--- src/rtl/mult_share_pkg.sv ---
// Shared types and defaults for the multiplier-sharing controller.
// State encoding is fixed so that debug probes keep their historical values.
package mult_share_pkg;

  localparam int unsigned DEF_NREQ           = 4;
  localparam int unsigned DEF_W              = 3;
  localparam int unsigned DEF_TIMEOUT_CYCLES = 64;

  typedef enum logic [2:0] {
    IDLE   = 3'd0,
    CLEAR  = 3'd1,
    LAUNCH = 3'd2,
    WAIT   = 3'd3,
    RESP   = 3'd4
  } state_e;

endpackage

--- src/rtl/rr_pick.sv ---
// Combinational round-robin selector: first set request at or above ptr_i,
// wrapping modulo NREQ. Returns a one-hot grant, its index and an any flag.
module rr_pick #(
  parameter int unsigned NREQ = 4,
  parameter int unsigned PW   = $clog2(NREQ)
) (
  input  logic [NREQ-1:0] req_i,
  input  logic [PW-1:0]   ptr_i,
  output logic [NREQ-1:0] gnt_o,
  output logic [PW-1:0]   idx_o,
  output logic            any_o
);

  logic [PW:0]   sum;
  logic [PW-1:0] pos;

  always_comb begin
    gnt_o = '0;
    idx_o = '0;
    any_o = 1'b0;
    sum   = '0;
    pos   = '0;
    for (int unsigned i = 0; i < NREQ; i++) begin
      sum = {1'b0, ptr_i} + (PW+1)'(i);
      if (sum >= (PW+1)'(NREQ)) sum = sum - (PW+1)'(NREQ);
      pos = sum[PW-1:0];
      if (!any_o && req_i[pos]) begin
        any_o      = 1'b1;
        gnt_o[pos] = 1'b1;
        idx_o      = pos;
      end
    end
  end

endmodule

--- src/rtl/mult_share_ctrl.sv ---
// Round-robin arbiter sharing one external sequential multiplier between NREQ clients.
// Define MULT_SHARE_TIMEOUT_EN to add a WAIT watchdog that answers with rsp_err.
module mult_share_ctrl
  import mult_share_pkg::*;
#(
  parameter int unsigned NREQ           = DEF_NREQ,
  parameter int unsigned W              = DEF_W,
  parameter int unsigned TIMEOUT_CYCLES = DEF_TIMEOUT_CYCLES
) (
  input  logic              clk,
  input  logic              reset,
  input  logic [NREQ-1:0]   req_valid,
  input  logic [NREQ*W-1:0] req_a,
  input  logic [NREQ*W-1:0] req_b,
  output logic [NREQ-1:0]   req_ready,
  output logic [NREQ-1:0]   rsp_valid,
  output logic [2*W-1:0]    rsp_product,
  output logic              rsp_err,
  output logic [W-1:0]      mul_a,
  output logic [W-1:0]      mul_b,
  output logic              mul_clr,
  output logic              mul_start,
  input  logic [2*W-1:0]    mul_product,
  input  logic              mul_done
);

  localparam int unsigned PW = $clog2(NREQ);

  state_e          state_q;
  logic [PW-1:0]   rr_ptr_q, rr_ptr_d, gnt_id_q;
  logic [NREQ-1:0] req_ready_q, rsp_valid_q;
  logic [2*W-1:0]  rsp_product_q;
  logic [W-1:0]    mul_a_q, mul_b_q;
  logic            mul_clr_q, mul_start_q;

  logic [NREQ-1:0] pick_gnt, gnt_oh;
  logic [PW-1:0]   pick_idx;
  logic            pick_any;
  logic [W-1:0]    op_a [NREQ];
  logic [W-1:0]    op_b [NREQ];

  rr_pick #(.NREQ(NREQ), .PW(PW)) u_pick (
    .req_i (req_valid),
    .ptr_i (rr_ptr_q),
    .gnt_o (pick_gnt),
    .idx_o (pick_idx),
    .any_o (pick_any)
  );

  always_comb begin
    for (int unsigned i = 0; i < NREQ; i++) begin
      op_a[i] = req_a[i*W +: W];
      op_b[i] = req_b[i*W +: W];
    end
  end

  assign rr_ptr_d = (pick_idx == PW'(NREQ-1)) ? '0 : pick_idx + PW'(1);
  assign gnt_oh   = NREQ'(1) << gnt_id_q;

`ifdef MULT_SHARE_TIMEOUT_EN
  logic [7:0] wait_cnt_q;
  logic       rsp_err_q;
  assign rsp_err = rsp_err_q;
`else
  logic [7:0] timeout_unused;
  assign timeout_unused = 8'(TIMEOUT_CYCLES);
  assign rsp_err        = 1'b0;
`endif

  always_ff @(posedge clk or negedge reset) begin
    if (!reset) begin
      state_q       <= IDLE;
      rr_ptr_q      <= '0;
      gnt_id_q      <= '0;
      req_ready_q   <= '0;
      rsp_valid_q   <= '0;
      rsp_product_q <= '0;
      mul_a_q       <= '0;
      mul_b_q       <= '0;
      mul_clr_q     <= 1'b0;
      mul_start_q   <= 1'b0;
`ifdef MULT_SHARE_TIMEOUT_EN
      wait_cnt_q    <= '0;
      rsp_err_q     <= 1'b0;
`endif
    end else begin
      req_ready_q <= '0;
      rsp_valid_q <= '0;
      case (state_q)
        IDLE: if (pick_any) begin
          req_ready_q <= pick_gnt;
          mul_a_q     <= op_a[pick_idx];
          mul_b_q     <= op_b[pick_idx];
          gnt_id_q    <= pick_idx;
          rr_ptr_q    <= rr_ptr_d;
          mul_clr_q   <= 1'b1;
          state_q     <= CLEAR;
        end
        CLEAR: begin
          mul_clr_q   <= 1'b0;
          mul_start_q <= 1'b1;
          state_q     <= LAUNCH;
        end
        // mul_done is deliberately not looked at here: it may be left over from the previous op
        LAUNCH: begin
          state_q <= WAIT;
`ifdef MULT_SHARE_TIMEOUT_EN
          wait_cnt_q <= '0;
`endif
        end
        WAIT: if (mul_done) begin
          rsp_product_q <= mul_product;
          mul_start_q   <= 1'b0;
          rsp_valid_q   <= gnt_oh;
          state_q       <= RESP;
        end
`ifdef MULT_SHARE_TIMEOUT_EN
        else if (wait_cnt_q == 8'(TIMEOUT_CYCLES - 1)) begin
          rsp_product_q <= '0;
          rsp_err_q     <= 1'b1;
          mul_clr_q     <= 1'b1;
          mul_start_q   <= 1'b0;
          rsp_valid_q   <= gnt_oh;
          state_q       <= RESP;
        end else begin
          wait_cnt_q <= wait_cnt_q + 8'd1;
        end
`endif
        RESP: begin
          mul_clr_q <= 1'b0;
`ifdef MULT_SHARE_TIMEOUT_EN
          rsp_err_q <= 1'b0;
`endif
          state_q   <= IDLE;
        end
        default: state_q <= IDLE;
      endcase
    end
  end

  assign req_ready   = req_ready_q;
  assign rsp_valid   = rsp_valid_q;
  assign rsp_product = rsp_product_q;
  assign mul_a       = mul_a_q;
  assign mul_b       = mul_b_q;
  assign mul_clr     = mul_clr_q;
  assign mul_start   = mul_start_q;

endmodule

--- config.mk ---
export PLATFORM = ihp-sg13g2
export DESIGN_NAME = mult_share_ctrl
export DESIGN_NICKNAME = d
export VERILOG_FILES = /design/src/rtl/mult_share_pkg.sv /design/src/rtl/rr_pick.sv /design/src/rtl/mult_share_ctrl.sv
export SDC_FILE = /design/constraint.sdc
export NUM_CORES = 1
export LEC_CHECK = 0
export BUFFER_PORTS_ARGS = -buffer_cell sg13g2_buf_2
export CORE_MARGIN = 24
export CORE_UTILIZATION = 50
export DETAILED_ROUTE_END_ITERATION = 8
export PLACE_DENSITY_LB_ADDON = 0.3
export SYNTH_ARGS = -nofsm -noshare
export SYNTH_HDL_FRONTEND = slang
export SYNTH_SLANG_ARGS = --single-unit
--- constraint.sdc ---
create_clock -name clk -period 1.4 [get_ports clk]
set_input_delay 0.21 -clock clk [delete_from_list [all_inputs] [get_ports clk]]
set_output_delay 0.21 -clock clk [all_outputs]
set_load 0.01 [all_outputs]
==> metrics.txt, run 1 <==
Via density=between 5 and 6; mux cell area share after synthesis=between 10% and 20%; DR WL Metal4=108 um; R2R depth=7; YS warnings=1; FF-to-FF Start=rr_ptr_q[1]; largest family of logic cells by synthesized area=simple AND/OR/NAND/NOR gates; Max Fclk=~770 MHz; final number of hold-violating endpoints=0; Core Area=4930 sq um; share of cells above drive strength 1=a little over a third; WL final=~5500 um; largest net degree at the start of global routing=9; P per Cell Area=940 nW/um^2; flops & latches, synth=29; Worst-Margin Slew=between 0.3 and 0.4 ns; IO Pins=60; Hold Path Depth=2; # port buffers=between 50 and 60; height of the die=approximately 120 um; CTS buffer count=9; min-delay src=mul_product[1]; Power Total=a little over 3000 uW; latest clock arrival within the worst-skew pair=around 0.21 ns; Clock Path Buffers=2; Final period util=a little over 90%; first-pass GRT wire length=8370 um; Setup TNS Final=0 ns; drt wl/cell=approximately 26 um; max-cap violation count=0; Rel. slew slack=between 80 and 90%; Final ANT Viol Nets=0; Tightest Hold Check Type=input pin to flop; Detailed Route Iter0 Violations=73; die area=between 10,000 and 15,000 sq um; total number of vias=around 1,200; Unique masters post-synth=26; antenna violations before repair=0; CP arrival=roughly 1.4 ns; Lkg Pwr=around 0.12 uW; outcome=complete, no violations; drt first pass iters=4; nets=about 250; DRC viols=0; Initial Util=53.5%; WP data required=~1.5 ns; root buf cell=buf_4; n_diodes=0; cells after synthesis=roughly 140; crit path time final=roughly 1.3 ns; Setup-failing EPs final=0; overall global routing resource usage=around 5.5%; gpl congestion=between 0.5 and 0.6; fillers=250; Crit Path Max Fanout=8; type of origin of the critical path=flop; post-synthesis compound-gate area fraction=11.6%; CTS tree=done; Cell Area, Synth=~2600 sq um; clk_skew=between 0.002 and 0.0025 ns; post-CTS setup buffers=0; Area growth syn-to-layout=24.8%; placed wire-length estimate=around 4500 um; GR Overflow Total=0; DIE WIDTH=between 100 and 150 um; clk slew on worst S/H paths=~0.04 ns; clock sinks=29; worst vdd ir=approximately 0.0080 V; kind of critical path=flop to flop; RSZ-0062 raised after global routing=no; vias in the first global route=around 1,200; Net Count, Synth=174; ys flop type=dfrbpq_1; r2r endpoint=mul_a[1]; XOR/XNOR Fraction of Synth Area=0%; Metal2 Wirelength=between 2000 and 3000 um; Well Taps=0; Max H-tree Level=3; simple-gate area share of the yosys netlist=between 10% and 20%; Metal3 wire length=roughly 2500 um; Max Slew Vio Count=0; sequential fraction of the synthesis area=53.9%; R2R setup slack=0.11 ns; Synth Area per Inst=19.2 sq um; Placement Rows=18; critical path endpoint category=flop; max-fanout violation count=0; Endpoint, Worst Hold=rsp_product[1]
==> metal layers <==
metal	GRT usage [%]	share of wire (%)	vias up
Metal5	0	0	-
Metal4	0	2.0	0
Metal3	8.68	46	21
Metal2	13.7	52	525
Metal1	-	-	642
==> power by group <==
group          total [uW]  internal (uW)  switching, uW
clock network         432            241            191
logic                 937            491            446
registers            1730           1580            149
==> worst max-delay path by stage <==
stage	from	end	slack [ns]
finish	rr_ptr_q[1]	mul_a[1]	0.11
global route	rr_ptr_q[1]	mul_a[1]	0.01
CTS	rr_ptr_q[1]	mul_a[1]	0.09
detailed placement	rr_ptr_q[1]	mul_a[1]	0.08
global placement	req_valid[2]	mul_a[1]	0.16
floorplan	rr_ptr_q[1]	mul_a[2]	0.25
==> cells by family after synthesis <==
family	Yosys count
multiplexers	19
flip-flops	29
AND/OR/NAND/NOR	46
other	1
buffers and inverters	13
AO/OA/AOI/OAI	29
==> flip-flops by register name (all words and copies together) (netlist names) <==
register     cells
mul_a            3
req_ready        4
mul_start        1
mul_b            3
state_q          3
rr_ptr_q         2
rsp_product      6
gnt_id_q         2
mul_clr          1
rsp_valid        4
==> through the flow <==
step | setup slack, ns | instance area, sq um | utilization (%) | hold WS (ns) | instances
after floorplan | 0.249 | 2640 | - | 0.261 | 137
after CTS | 0.0896 | 3280 | 66.6 | 0.184 | 211
after detailed placement | 0.0765 | 3140 | 63.6 | 0.296 | 199
final | 0.108 | 3290 | 66.7 | 0.190 | 211
after global routing | 0.0127 | 3290 | 66.7 | 0.173 | 211
after global placement | 0.165 | 3140 | 63.6 | 0.284 | 199
==> cells in the final DEF (no fill, tap or decap) <==
cell / n
nand2b_1: 3
inv_2: 1
buf_8: 1
a221oi_1: 2
nor3_2: 1
dfrbpq_1: 29
nand2_1: 22
o21ai_1: 7
tielo: 1
nor4_2: 1
buf_2: 58
a22oi_1: 9
and3_1: 2
nor2b_1: 5
or2_1: 2
mux2_2: 5
buf_1: 9
a21oi_1: 7
and2_1: 2
nor2_1: 7
inv_1: 8
buf_4: 10
mux2_1: 14
nand3_1: 1
a21o_1: 4
==> critical path, stage by stage (launching register included) <==
cell and delay [ns]:
dfrbpq_1 0.25, mux2_1 0.20, a221oi_1 0.15, buf_4 0.17
buf_8 0.10, mux2_2 0.18, a22oi_1 0.08, nand2_1 0.06
==> cell usage after synthesis, drive strengths merged (2+ instances only) <==
master / instances / area, sq um
nor2: 7 / 50.8
nor2b: 5 / 45.4
or2: 2 / 18.1
o21ai: 7 / 63.5
nand2b: 3 / 27.2
and2: 2 / 18.1
dfrbpq: 29 / 1420
nand2: 22 / 160
a21oi: 7 / 63.5
mux2: 19 / 354
a21o: 4 / 50.8
buf: 7 / 123
inv: 6 / 34.5
and3: 2 / 25.4
a22oi: 9 / 97.6
a221oi: 2 / 29.0
==> area by class of cell <==
cell class / instances / area (sq um) / area share (%)
multi-input cells: 94 / 1050 / 31.9
flip-flops and latches: 29 / 1420 / 43.2
clock buffers: 9 / 131 / 3.97
inverters: 6 / 34.5 / 1.05
repair buffers: 69 / 630 / 19.1
tie cells: 1 / 7.26 / 0.221
clock inverters: 3 / 16.3 / 0.496
==> what timing repair did <==
action                     CTS  global route
gates resized for setup      0             1
hold buffers                 0             0
setup endpoints to repair    0             1
(Power assumes the default switching activity.)
==> inputs of run 2 (changes only) <==
--- a/config.mk
+++ b/config.mk
@@ -5,9 +5,11 @@
 export SDC_FILE = /design/constraint.sdc
 export NUM_CORES = 1
 export LEC_CHECK = 0
+export ABC_AREA = 1
 export BUFFER_PORTS_ARGS = -buffer_cell sg13g2_buf_2
+export CORE_ASPECT_RATIO = 1.5
 export CORE_MARGIN = 24
-export CORE_UTILIZATION = 50
+export CORE_UTILIZATION = 52
 export DETAILED_ROUTE_END_ITERATION = 8
 export PLACE_DENSITY_LB_ADDON = 0.3
 export SYNTH_ARGS = -nofsm -noshare
==> run 2 against run 1 <==
Compared with the run above:
- non-clock buffer count up 16
- hold slack worse by 0.0040 ns
- routed wire length increased by 16%
- critical endpoint is now mul_b[0]
- count of clock-buffer cells in the layout did not move
- via count up 29%
- die area increased by 7.4%
- clock skew increased by 0.0012 ns
==> metrics.txt, run 2 <==
WP data required=1.48 ns (about the same); Core Area=5620 sq um (+14%); Final period util=93.2% (+0.88 points); Hold Path Depth=3 (+1); Well Taps=0 (unchanged); CTS tree=done; r2r endpoint=mul_b[0]; Initial Util=54.0% (+0.58 points); n_diodes=0 (unchanged); clk_skew=0.00367 ns (+0.00120 ns); Power Total=4200 uW (+36%); Rel. slew slack=91.5% (+5.0 points); clk slew on worst S/H paths=0.04 ns (about the same); most frequent cells in the layout=buf_2, nand2_1, nand2_2, dfrbpq_1, nand3_1; number of flip-flops under the largest register name=6 (unchanged); # port buffers=58 (unchanged); CP arrival=1.39 ns (about the same); ys flop type=dfrbpq_1; drt wl/cell=21.2 um (-19%); clock sinks=29 (unchanged); Synth area leader=dfrbpq_1; cells after synthesis=212 (+55%); DRC viols=0 (unchanged); placed wire-length estimate=5170 um (+15%); die area=15,600 sq um (+7.4%); overall global routing resource usage=5.62% (+0.17 points); CTS buffer count=9 (unchanged); min-delay src=mul_done; Final ANT Viol Nets=0 (unchanged); Max H-tree Level=3 (unchanged); root buf cell=buf_4; height of the die=142 um (+17%); Placement Rows=24 (+6); Synth Area per Inst=14.3 sq um (-26%); top post-synthesis cells by count=nand2_1, dfrbpq_1, nand3_1, inv_1, nand2_2; vias in the first global route=1,513 (+22%); top-area cell type share of the netlist area=46.8% (-7.1 points); critical path endpoint category=flop; WL final=6380 um (+16%); most common cell after layout, fill and taps aside=buf_2; Net Count, Synth=249 (+43%); largest net degree at the start of global routing=9 (unchanged); kind of critical path=flop to flop; Endpoint, Worst Hold=state_q[2]; Cell Area, Synth=3040 sq um (+15%); YS warnings=1 (unchanged); worst vdd ir=0.00907 V (+13%); DIE WIDTH=110 um (-8.5%); outcome=complete, no violations; Detailed Route Iter0 Violations=108 (+48%); P per Cell Area=1080 nW/um^2 (+15%); nets=337 (+36%); Via density=5.10 (-9.4%); crit path time final=1.30 ns (+0.0123 ns); Crit Path Max Fanout=6 (-2); final core utilization=69.2% (+2.5 points); Synth area leaders=dfrbpq_1, nand2_1, nand3_1, nand2_2, inv_1; gpl congestion=0.509 (-12%); placed instance area=3620 sq um (+15%); FF-to-FF Start=rr_ptr_q[0]; Area growth syn-to-layout=28.1%; Tightest Hold Check Type=input pin to flop; flops & latches, synth=29 (unchanged); Unique masters post-synth=25 (-3.8%); max-fanout violation count=0 (unchanged); Fin Hold WS=0.186 ns (-0.00401 ns); latest clock arrival within the worst-skew pair=0.21 ns (about the same); Max Slew Vio Count=0 (unchanged); count leader, synth=nand2_1; Worst-Margin Slew=0.214 ns (-0.126 ns); Clock Path Buffers=2 (unchanged); R2R depth=14 (+7); IO Pins=60 (unchanged); antenna violations before repair=0 (unchanged); max-cap violation count=0 (unchanged); type of origin of the critical path=flop; R2R setup slack=0.1 ns (about the same); first-pass GRT wire length=9500 um (+13%); drt first pass iters=4 (unchanged); Setup-failing EPs final=0 (unchanged); Layout Cell Area excl Fill=3890 sq um (+18%); sequential fraction of the synthesis area=46.8% (-7.1 points); Max Fclk=767 MHz (-0.94%); Lkg Pwr=0.128 uW (+4.7%); Setup TNS Final=0 ns (unchanged); final number of hold-violating endpoints=0 (unchanged); GR Overflow Total=0 (unchanged); share of cells above drive strength 1=37.2% (+0.72 points); total number of vias=1,536 (+29%)
## run 2: worst max-delay path, cell delays in order (launching register included)
cell      delay [ns]
dfrbpq_2        0.23
buf_8           0.10
nand2_1         0.04
nand2_2         0.06
nand2_2         0.04
nand2_2         0.11
nor2_2          0.10
nor2b_1         0.05
nand2_2         0.04
nand2_2         0.08
buf_2           0.10
nand2_1         0.05
nand2_2         0.06
nand2_2         0.04
nand3_1         0.07
## run 2: worst max path at each step
stage,startpoint,end,depth (start not counted)
3_3_place_gp,rr_ptr_q[0],mul_a[0],14
6_report,rr_ptr_q[0],mul_b[0],14
3_5_place_dp,rr_ptr_q[0],mul_b[0],14
2_1_floorplan,rr_ptr_q[0],mul_a[2],15
4_1_cts,rr_ptr_q[0],mul_b[0],14
5_1_grt,rr_ptr_q[0],mul_b[0],14
## run 2: cell families after synthesis
logic type                after synthesis  share of synthesized area [%]
AOI/OAI and AO/OA                      12                           4.00
xor gates and xnor gates                2                          0.956
buffers and inverters                  30                           7.89
DFF                                    29                           46.8
muxes                                   6                           3.59
other                                   1                          0.239
and+or+nand+nor                       132                           36.5
## run 2: power by group
part	switching, uW	internal [uW]	total [uW]
clock network	190	241	431
registers	136	1620	1760
logic	1140	871	2010
## run 2: layer usage
metal | share of wire [%] | vias to the layer above | track usage, % | routed length, um
Metal1 | - | 873 | - | -
Metal2 | 57 | 654 | 14.9 | 3640
Metal3 | 42 | 9 | 8.44 | 2690
Metal4 | 0.64 | 0 | 0 | 41
Metal5 | 0 | - | 0 | 0
## run 2: area by class of cell
cell class,instances,area [sq um]
Timing Repair Buffer,85,764
Inverter,22,127
Sequential cell,29,1420
Clock inverter,3,16.3
Tie cell,1,7.26
Fill cell,307,1730
Multi-Input combinational cell,152,1420
Clock buffer,9,131
## run 2: metrics by stage
step / setup slack (ns) / cells
6_report: 0.0956 / 301
5_1_grt: -0.0387 / 301
4_1_cts: 0.0221 / 294
3_5_place_dp: -0.0558 / 282
3_3_place_gp: 0.000638 / 282
2_1_floorplan: 0.178 / 212
## run 2: what timing repair did
action / 4_1_cts / 5_1_grt
hold buffers: 0 / 0
setup buffers: 0 / 7
pin swaps: 0 / 9
resized for setup: 2 / 19
endpoints found under the setup margin: 7 / 10
